## config.mk

```make
export PLATFORM = ihp-sg13g2
export DESIGN_NAME = pipe_skid_reg
export DESIGN_NICKNAME = d
export VERILOG_FILES = /design/src/rtl/pipe_pkg.sv /design/src/rtl/pipe_skid_reg.sv
export SDC_FILE = /design/constraint.sdc
export NUM_CORES = 1
export LEC_CHECK = 0
export CAP_MARGIN = 40
export CORE_UTILIZATION = 59
export DETAILED_ROUTE_END_ITERATION = 6
export DONT_BUFFER_PORTS = 1
export PLACE_DENSITY_LB_ADDON = 0.15
export RECOVER_POWER = 50
export SYNTH_ARGS = -nofsm -noshare
export SYNTH_HDL_FRONTEND = slang
export SYNTH_SLANG_ARGS = --single-unit
```

## constraint.sdc

```tcl
create_clock -name clk_i -period 3.9 [get_ports clk_i]
set_clock_uncertainty 0.2 [all_clocks]
set_input_delay 0.195 -clock clk_i [delete_from_list [all_inputs] [get_ports clk_i]]
set_output_delay 0.195 -clock clk_i [all_outputs]
set_load 0.01 [all_outputs]
```

## src/rtl/pipe_pkg.sv

```systemverilog
// Shared definitions for the valid/ready pipeline stage register.
package pipe_pkg;

    typedef enum logic [1:0] {
        EMPTY = 2'b00,
        BUSY  = 2'b01,
        FULL  = 2'b10
    } pipe_state_t;

    localparam int PIPE_OCC_W = 2;

    // Number of beats held in a given state; an illegal encoding reports 0.
    function automatic logic [PIPE_OCC_W-1:0] pipe_occ(input pipe_state_t s);
        case (s)
            BUSY:    return 2'd1;
            FULL:    return 2'd2;
            default: return 2'd0;
        endcase
    endfunction

endpackage

```

## src/rtl/pipe_skid_reg.sv

```systemverilog
// Pipeline stage register with a valid/ready handshake and a one-entry skid
// buffer. in_ready_o and out_valid_o are decoded from the state register
// only, so no combinational path runs from any input to any output.
module pipe_skid_reg
    import pipe_pkg::*;
#(
    parameter int DATA_W        = 64,
    parameter bit ZERO_ON_FLUSH = 1'b1
) (
    input  logic                  clk_i,
    input  logic                  rst_i,
    input  logic                  flush_i,
    input  logic                  in_valid_i,
    input  logic [DATA_W-1:0]     in_data_i,
    output logic                  in_ready_o,
    output logic                  out_valid_o,
    output logic [DATA_W-1:0]     out_data_o,
    input  logic                  out_ready_i,
    output logic [PIPE_OCC_W-1:0] occ_o
);

    pipe_state_t       state_q, state_d;
    logic [DATA_W-1:0] main_q, main_d;
    logic [DATA_W-1:0] skid_q, skid_d;
    logic              in_fire;
    logic              out_fire;

    assign in_ready_o  = (state_q != FULL);
    assign out_valid_o = (state_q != EMPTY);
    assign out_data_o  = main_q;
    assign occ_o       = pipe_occ(state_q);

    assign in_fire  = in_valid_i & in_ready_o;
    assign out_fire = out_valid_o & out_ready_i;

    // Next state and data: flush wins over every handshake event; an
    // incoming beat on a flush cycle is swallowed. Illegal states fall to EMPTY.
    always_comb begin
        state_d = state_q;
        main_d  = main_q;
        skid_d  = skid_q;
        if (flush_i) begin
            state_d = EMPTY;
            if (ZERO_ON_FLUSH) begin
                main_d = '0;
                skid_d = '0;
            end
        end else begin
            case (state_q)
                EMPTY: begin
                    if (in_fire) begin
                        state_d = BUSY;
                        main_d  = in_data_i;
                    end
                end
                BUSY: begin
                    if (in_fire && out_fire) begin
                        main_d = in_data_i;
                    end else if (in_fire) begin
                        state_d = FULL;
                        skid_d  = in_data_i;
                    end else if (out_fire) begin
                        state_d = EMPTY;
                    end
                end
                FULL: begin
                    if (out_fire) begin
                        state_d = BUSY;
                        main_d  = skid_q;
                    end
                end
                default: begin
                    state_d = EMPTY;
                end
            endcase
        end
    end

    // State and both data registers; reset clears everything at once.
    always_ff @(posedge clk_i or posedge rst_i) begin
        if (rst_i) begin
            state_q <= EMPTY;
            main_q  <= '0;
            skid_q  <= '0;
        end else begin
            state_q <= state_d;
            main_q  <= main_d;
            skid_q  <= skid_d;
        end
    end

endmodule
```

==> impl_metrics.env, run 1 <==
export IMPL_status="finished, violations left"
export IMPL_violations="max-fanout violations"
export IMPL_vias=5093
export IMPL_drv_fanout=1
export IMPL_fin_nets=886
export IMPL_first_pass_iters=4
export IMPL_hold_path_class="in2reg"
export IMPL_avgSynthCellArea_sq_um=17.6
export IMPL_critPathLaunchType="primary input"
export IMPL_p_sw_mw=0.642
export IMPL_ys_ff_latch=130
export IMPL_clkLatencyLatePin_ps=360
export IMPL_busiest_layer="Metal2"
export IMPL_grt_pass1_wl_mm=36.5
export IMPL_use_metal2_pct=26.9
export IMPL_antenna_found_initial=0
export IMPL_setup_viol=0
export IMPL_cp_data_required_time_ps=3940
export IMPL_detail_route_antenna_nets=0
export IMPL_max_freq_mhz=438
export IMPL_r2r_cells=6
export IMPL_h_tree_depth=5
export IMPL_slew_viol_final=0
export IMPL_grt_max_degree=122
export IMPL_cp_startpoint="out_ready_i"
export IMPL_timing_critical_path_to_type="flip-flop"
export IMPL_dp_hpwl_mm=15.8
export IMPL_die_h_um=174
export IMPL_crit_end="skid_q[41]"
export IMPL_drive_gt1_share_pct=12.6
export IMPL_area_growth_pct=25.2
export IMPL_postLayoutCellArea_sq_um=14300
export IMPL_rsz0062_at_grt="no"
export IMPL_p_int_mw=3.24
export IMPL_wl_per_cell_um=28.8
export IMPL_critPathKind="in2reg"
export IMPL_fin_ws_ps=1610
export IMPL_tightest_slew_ps=695
export IMPL_grt_use_metal3_pct=15.5
export IMPL_synth_area_sq_um=11400
export IMPL_grt_util_metal4_pct=0.224
export IMPL_hold_viol=0
export IMPL_final_common_cell="nand2_1"
export IMPL_mappedNetlistNets=719
export IMPL_clockBufferDepth=3
export IMPL_grt_usage_pct=10.3
export IMPL_post_cts_resized=0
export IMPL_r2r_slack_ps=1660
export IMPL_combPwrFrac_pct=5.8
export IMPL_clkPwrFrac_pct=44.0
export IMPL_start_util_pct=60.5
export IMPL_p_leak_nw=412
export IMPL_min_period_over_period_pct=58.6
export IMPL_drv_cap=0
export IMPL_ys_warn_count=1
export IMPL_cts_root_buf="buf_8"
export IMPL_clkTransAtPathRegs_ps=30
export IMPL_num_rows=36
export IMPL_grt_overflow_total=0
export IMPL_die_w_um=174
export IMPL_ys_types=22
export IMPL_pre_cts_slack_ps=1850
export IMPL_fin_crit_ps=2290
export IMPL_viasPerCell=6.23
export IMPL_relSlewSlack_pct=72.3
export IMPL_antenna_cells=0
export IMPL_port_buffer_count=0
export IMPL_path_max_fanout=8
export IMPL_numCtsBuffers=49
export IMPL_drtIter0Drc=290
export IMPL_nWellTaps=0
export IMPL_p_seq_share_pct=50.2
export IMPL_io_pins=137
export IMPL_swShare_pct=16.6
export IMPL_reg2reg_from="state_q[0]"
export IMPL_final_setup_tns_ps=0
export IMPL_wl_mm=23.5
export IMPL_dpl_cell_area_sq_um=11300
export IMPL_p_per_area_nw_per_um2=271
export IMPL_place_gp_congestion=0.530
export IMPL_grt_pass1_vias=5215
export IMPL_irDropWorstVdd_mv=3.39
export IMPL_cts_num_sinks=130
export IMPL_r2r_end="skid_q[41]"
export IMPL_cts_tree="built"
export IMPL_die_area_sq_um=30300
export IMPL_synth_yosys_seq_area_share_pct=55.7
export IMPL_core_area_sq_um=18900
export IMPL_layout_common_cells="nand2_1, dfrbpq_1, a21oi_1"
export IMPL_syn_inst=650
export IMPL_arrival_ps=2330
export IMPL_drc_errors=0
cell type report:
type                            instances  area [sq um]
Inverter                                5          27.2
Clock inverter                          2          10.9
Sequential cell                       130          6370
Clock buffer                           49          1500
Multi-Input combinational cell        463          4420
Fill cell                             743          4570
Timing Repair Buffer                  168          1970
repair_timing:
action                                 CTS  global route
endpoints found under the hold margin  135             0
setup buffers                            0             0
hold buffers                            83             0
power by group through the flow:
stage / combinational, mW / clock (mW) / sequential [mW]
detailed placement: 0.152 / 0 / 1.96
floorplan: 0.146 / 0 / 1.96
global placement: 0.147 / 0 / 1.96
finish: 0.224 / 1.71 / 1.95
CTS: 0.226 / 1.71 / 1.95
global route: 0.245 / 1.79 / 1.96
cells in the mapped netlist (all sizes together):
master / instances / share of area (%)
a221oi: 1 / 0.13
nand2b: 1 / 0.079
nor2: 2 / 0.13
nand3b: 1 / 0.11
dfrbpq: 130 / 56
a21oi: 129 / 10
a21o: 1 / 0.11
o21ai: 1 / 0.079
buf: 52 / 5.3
nor2b: 2 / 0.19
inv: 5 / 0.25
or2: 1 / 0.095
nand2: 257 / 16
a22oi: 1 / 0.095
nor3: 2 / 0.16
mux2: 64 / 11
kinds of logic after synthesis:
group	count (synthesis)	synth area share, %
muxes	64	11.0
buffers and inverters	57	5.57
DFF	130	55.7
AOI/OAI and AO/OA	133	10.7
and+or+nand+nor	266	17.1
sequential cells by signal, summed over array words and instances (netlist names):
signal and count:
out_data_o 64, skid_q 64, state_q 2
stage by stage:
step	total power, mW	hold WS, ps	std cells	utilization [%]
detailed placement	2.12	62.4	664	59.9
global placement	2.11	58.5	664	59.9
CTS	3.89	34.4	798	75.1
finish	3.88	52.4	817	75.8
floorplan	2.10	53.1	650	-
global route	3.99	35.2	817	75.8
layer usage:
layer | wire, um | vias up
Metal5 | 2 | -
Metal2 | 12600 | 2391
Metal4 | 640 | 2
Metal3 | 10200 | 111
Metal1 | - | 2589
critical path, cell delays in order:
cell and delay [ps]:
dlygate4sd3_1 420, nand2b_1 130, nor3_1 550, nand2_1 150, dlygate4sd3_1 420, a21oi_1 80
dlygate4sd3_1 380
worst min-delay path by stage:
stage	slack (ps)	cells after the start	end	start
after floorplan	50	1	state_q[1]	out_ready_i
after global placement	60	1	state_q[1]	out_ready_i
after detailed placement	60	1	state_q[1]	out_ready_i
after CTS	30	2	skid_q[26]	flush_i
after global routing	40	2	skid_q[23]	flush_i
final	50	2	skid_q[23]	flush_i
(Power assumes the default switching activity.)
==> run 2, diff against run 1 <==
- CORE_UTILIZATION: 59 -> 56
- clock period: 3.9 -> 2.01 ns (I/O delays scaled with it)
==> run 2 against run 1 <==
Against the previous run: routed wire length up 8.8%; register-to-register slack worse by 1500 ps; cell count increased by 8.9%; worst hold slack got worse by 81 ps; combinational power increased by 120%; flip-flop and latch count is the same; count of clock-buffer cells in the layout unchanged; via count rose by 6.9%; sequential power is 94% higher; the run ends with negative hold slack, max-fanout violations unresolved; setup slack got worse by 1500 ps; non-clock buffer count increased by 73.
==> impl_metrics.env, run 2 (synthesized netlist as in run 1, its figures left out) <==
export IMPL_hold_viol=34
export IMPL_vias=5445
export IMPL_final_setup_tns_ps=0
export IMPL_die_w_um=178
export IMPL_drive_gt1_share_pct=13.5
export IMPL_status="finished, violations left"
export IMPL_r2r_end="skid_q[37]"
export IMPL_antenna_cells=0
export IMPL_r2r_slack_ps=120
export IMPL_grt_max_degree=132
export IMPL_clkLatencyLatePin_ps=360
export IMPL_drtIter0Drc=319
export IMPL_port_buffer_count=0
export IMPL_start_util_pct=57.3
export IMPL_clkTransAtPathRegs_ps=20
export IMPL_die_h_um=178
export IMPL_cts_root_buf="buf_8"
export IMPL_relSlewSlack_pct=89.7
export IMPL_detail_route_antenna_nets=0
export IMPL_io_pins=137
export IMPL_setup_viol=0
export IMPL_drv_cap=0
export IMPL_cts_tree="built"
export IMPL_drc_errors=0
export IMPL_r2r_cells=7
export IMPL_final_common_cell="nand2_1"
export IMPL_violations="negative hold slack, max-fanout violations"
export IMPL_timing_critical_path_to_type="flip-flop"
export IMPL_critPathLaunchType="primary input"
export IMPL_reg2reg_from="state_q[0]"
export IMPL_p_per_area_nw_per_um2=486
export IMPL_arrival_ps=1950
export IMPL_max_freq_mhz=525
export IMPL_num_rows=37
export IMPL_cp_data_required_time_ps=2050
export IMPL_core_area_sq_um=19900
export IMPL_area_growth_pct=36.6
export IMPL_grt_pass1_vias=5669
export IMPL_viasPerCell=6.12
export IMPL_hold_start="flush_i"
export IMPL_fin_crit_ps=1910
export IMPL_clockBufferDepth=3
export IMPL_first_pass_iters=5
export IMPL_hold_end="skid_q[51]"
export IMPL_die_area_sq_um=31600
export IMPL_layout_common_cells="nand2_1, dlygate4sd3_1, a21oi_1, dfrbpq_1, buf_1"
export IMPL_utilization_pct=78.3
export IMPL_grt_overflow_total=0
export IMPL_wl_per_cell_um=28.7
export IMPL_hold_depth=2
export IMPL_min_period_over_period_pct=94.9
export IMPL_hold_ws_ps=-28.1
export IMPL_slew_viol_final=0
export IMPL_irDropWorstVdd_mv=24.8
export IMPL_path_max_fanout=6
export IMPL_dp_hpwl_mm=15.9
export IMPL_fin_nets=959
export IMPL_h_tree_depth=5
export IMPL_nWellTaps=0
export IMPL_cts_num_sinks=130
export IMPL_critPathKind="in2reg"
export IMPL_drv_fanout=2
export IMPL_tightest_slew_ps=259
export IMPL_p_leak_nw=426
export IMPL_place_gp_congestion=0.505
export IMPL_antenna_found_initial=0
export IMPL_numCtsBuffers=49
export IMPL_rsz0062_at_grt="no"
export IMPL_hold_path_class="in2reg"
export IMPL_power_mw=7.59
export IMPL_grt_usage_pct=10.6
export IMPL_wl_mm=25.6
export IMPL_grt_pass1_wl_mm=38.8
run 2: worst max path at each step:
stage | slack, ps | start | to
3_5_place_dp | 330 | state_q[1] | out_data_o[2]
3_3_place_gp | 380 | state_q[1] | out_data_o[7]
6_report | 100 | out_ready_i | skid_q[37]
5_1_grt | 30 | state_q[0] | skid_q[42]
4_1_cts | 10 | state_q[0] | skid_q[41]
2_1_floorplan | 360 | rst_i | out_data_o[0]
run 2: repair_timing:
action / in CTS / in global routing
setup buffers: 0 / 4
setup endpoints to repair: 0 / 45
hold endpoints to repair: 153 / 55
hold buffers: 146 / 14
gates resized for setup: 0 / 8
run 2: stage by stage:
stage               worst slack, ps  std cells  hold slack, ps  cell area, sq um
global placement                381        674           -35.8             11400
global route                   26.2        890            1.98             15600
finish                          103        890           -28.1             15600
CTS                            12.8        872            -378             15300
floorplan                       364        650           -41.4             11400
detailed placement              332        675           -34.1             11400
run 2: metal layers:
| metal | vias up | part of all wire, % | global-route usage (%) | wire (um) |
|---|---|---|---|---|
| Metal1 | 2741 | - | - | - |
| Metal2 | 2568 | 53 | 27.3 | 13600 |
| Metal3 | 136 | 43 | 16.1 | 11100 |
| Metal4 | 0 | 3.5 | 0.343 | 906 |
| Metal5 | - | 0 | 0 | 0 |
run 2: worst max-delay path: stages:
cell,delay [ps]
dlygate4sd3_1,440
nand2b_1,140
nor3_2,180
buf_1,140
nand2_1,70
dlygate4sd3_1,400
a21oi_1,80
dlygate4sd3_1,390
run 2: power breakdown:
part           switching [mW]  internal [mW]  total, mW
clock network           0.946           2.36       3.30
logic                   0.199          0.298      0.497
registers              0.0977           3.69       3.79
run 2: cell type report:
type                            count  area (sq um)
Sequential cell                   130          6370
Multi-Input combinational cell    463          4430
Timing Repair Buffer              241          3260
Clock buffer                       49          1500
Clock inverter                      2          10.9
Fill cell                         749          4330
Inverter                            5          29.0
==> run 3, diff against run 2 <==
- PLACE_DENSITY: not set -> 0.76
- PLACE_DENSITY_LB_ADDON: 0.15 -> not set
==> run 3 against run 2 <==
Against the previous run: the run ends with max-fanout violations unresolved; count of clock-buffer cells in the layout unchanged; sequential share of layout area up 1.4 points; setup slack about the same; critical path depth down 1; worst hold slack better by 73 ps; via count up 4.0%; design area down 3.3%; die area unchanged; largest cell class unchanged.
==> impl_metrics.env, run 3 (synthesized netlist as in run 1, its figures left out) <==
export IMPL_status="finished, violations left"
export IMPL_violations="max-fanout violations"
export IMPL_place_gp_congestion=0.545
export IMPL_vias=5665
export IMPL_fin_ws_ps=103
export IMPL_cts_root_buf="buf_8"
export IMPL_hold_ws_ps=44.7
export IMPL_numCtsBuffers=49
export IMPL_p_seq_share_pct=49.6
export IMPL_fin_nets=940
export IMPL_swShare_pct=17.3
export IMPL_critPathLaunchType="flip-flop"
export IMPL_port_buffer_count=0
export IMPL_cpPeakStageDelay_ps=410
export IMPL_die_h_um=178
export IMPL_stdcell_count=871
export IMPL_num_rows=37
export IMPL_p_int_mw=6.31
export IMPL_drtIter0Drc=415
export IMPL_core_area_sq_um=19900
export IMPL_rsz0062_at_grt="no"
export IMPL_tightest_slew_ps=311
export IMPL_grt_usage_pct=11.6
export IMPL_clkLatencyLatePin_ps=360
export IMPL_h_tree_depth=5
export IMPL_wl_metal2_mm=14.9
export IMPL_arrival_ps=1940
export IMPL_irDropWorstVdd_mv=39.2
export IMPL_final_setup_tns_ps=0
export IMPL_p_per_area_nw_per_um2=506
export IMPL_clkTransAtPathRegs_ps=30
export IMPL_cp_common_cell="dlygate4sd3_1"
export IMPL_antenna_cells=0
export IMPL_pre_cts_slack_ps=308
export IMPL_metal4_length_mm=1.61
export IMPL_viasPerCell=6.50
export IMPL_drive_gt1_share_pct=12.3
export IMPL_route_metal3_wl_mm=11.7
export IMPL_slew_viol_final=0
export IMPL_placedCellCount=674
export IMPL_setup_viol=0
export IMPL_max_freq_mhz=525
export IMPL_grt_overflow_total=0
export IMPL_path_cells="nand2b_1 > nor3_1 > buf_2 > nand2_1 > dlygate4sd3_1 > a21oi_1 > dlygate4sd3_1"
export IMPL_dp_hpwl_mm=15.9
export IMPL_final_common_cell="nand2_1"
export IMPL_grt_pass1_vias=5645
export IMPL_detail_route_antenna_nets=0
export IMPL_critPathKind="reg2reg"
export IMPL_start_util_pct=57.3
export IMPL_die_area_sq_um=31600
export IMPL_grt_max_degree=85
export IMPL_postCtsSetupRepairBufs=0
export IMPL_cp_data_required_time_ps=2040
export IMPL_hold_viol=0
export IMPL_p_sw_mw=1.32
export IMPL_p_leak_nw=453
export IMPL_fill_cells=739
export IMPL_die_w_um=178
export IMPL_clkPwrFrac_pct=44.0
export IMPL_cpMaxStageDelayCell="dlygate4sd3_1"
export IMPL_timing_critical_path_to_type="flip-flop"
export IMPL_wl_per_cell_um=32.4
export IMPL_cts_tree="built"
export IMPL_drc_errors=0
export IMPL_nWellTaps=0
export IMPL_layout_common_cells="nand2_1, dfrbpq_1, a21oi_1"
export IMPL_drv_cap=0
export IMPL_drv_fanout=1
export IMPL_wl_mm=28.2
export IMPL_io_pins=137
export IMPL_clockBufferDepth=3
export IMPL_grt_pass1_wl_mm=41.9
export IMPL_cts_num_sinks=130
export IMPL_hold_path_class="in2reg"
export IMPL_relSlewSlack_pct=87.6
export IMPL_min_period_over_period_pct=94.9
export IMPL_antenna_found_initial=0
export IMPL_path_max_fanout=8
export IMPL_combPwrFrac_pct=6.4
export IMPL_area_growth_pct=32.0
export IMPL_fin_crit_ps=1910
export IMPL_first_pass_iters=5
==> run 3: cell count changes in the layout (fill, tap and decap cells not counted) <==
cell	before	now
buf_16	17	16
buf_1	68	94
dfrbpq_1	129	130
buf_2	12	3
nor2b_2	2	1
dlygate4sd3_1	159	124
nor3_2	1	0
dfrbpq_2	1	0
nor2b_1	0	1
nor3_1	1	2
==> run 3: stage by stage <==
| stage | area, sq um | power (mW) | utilization, % |
|---|---|---|---|
| floorplan | 11400 | 4.06 | - |
| global placement | 11400 | 4.10 | 57.1 |
| detailed placement | 11400 | 4.11 | 57.1 |
| CTS | 14900 | 7.58 | 74.8 |
| global route | 15100 | 7.81 | 75.7 |
| finish | 15100 | 7.63 | 75.7 |
==> run 3: final timing paths <==
path | startpoint | to | slack, ps | depth (start not counted)
setup / recovery | state_q[0] | skid_q[36] | 100 | 7
setup reg to reg | state_q[0] | skid_q[36] | 100 | 7
hold / removal | in_data_i[46] | skid_q[46] | 40 | 3
min in group asynchronous | rst_i | skid_q[15] | 370 | 3
max in group asynchronous | rst_i | state_q[1] | 820 | 4
hold reg to reg | skid_q[51] | skid_q[51] | 100 | 2
==> run 3: timing repair <==
action                                  in CTS  in global routing
gates resized for setup                      0                  2
hold buffers                               123                  1
hold endpoints to repair                   159                  1
endpoints found under the setup margin       0                  9
==> run 3: critical path, delay by kind of cell (launching register included) <==
family / cells / cell delay, ps
buffers and inverters: 3 / 980
AND/OR/NAND/NOR: 3 / 280
flip-flops: 1 / 230
AO/OA/AOI/OAI: 1 / 90
==> run 3: power by group through the flow <==
stage                     combinational [mW]  clock [mW]  sequential, mW
after global routing                   0.522        3.49            3.80
after detailed placement               0.302           0            3.81
after floorplan                        0.283           0            3.78
final                                  0.485        3.36            3.78
after global placement                 0.289           0            3.81
after CTS                              0.465        3.33            3.79
==> run 3: routing by layer <==
| layer | share of wire (%) | track usage, % | vias up |
|---|---|---|---|
| Metal1 | - | - | 2697 |
| Metal2 | 53 | 30.6 | 2709 |
| Metal3 | 41 | 16.9 | 257 |
| Metal4 | 5.7 | 0.657 | 2 |
| Metal5 | 0.018 | 0 | - |
==> run 3: cell type report <==
type                       instances  area (sq um)  area share [%]
multi-input combinational        463          4420            29.3
inverter                           5          29.0           0.192
clock inverter                     2          10.9          0.0722
clock buffer                      49          1500            9.97
timing repair buffer             222          2750            18.2
sequential                       130          6370            42.2
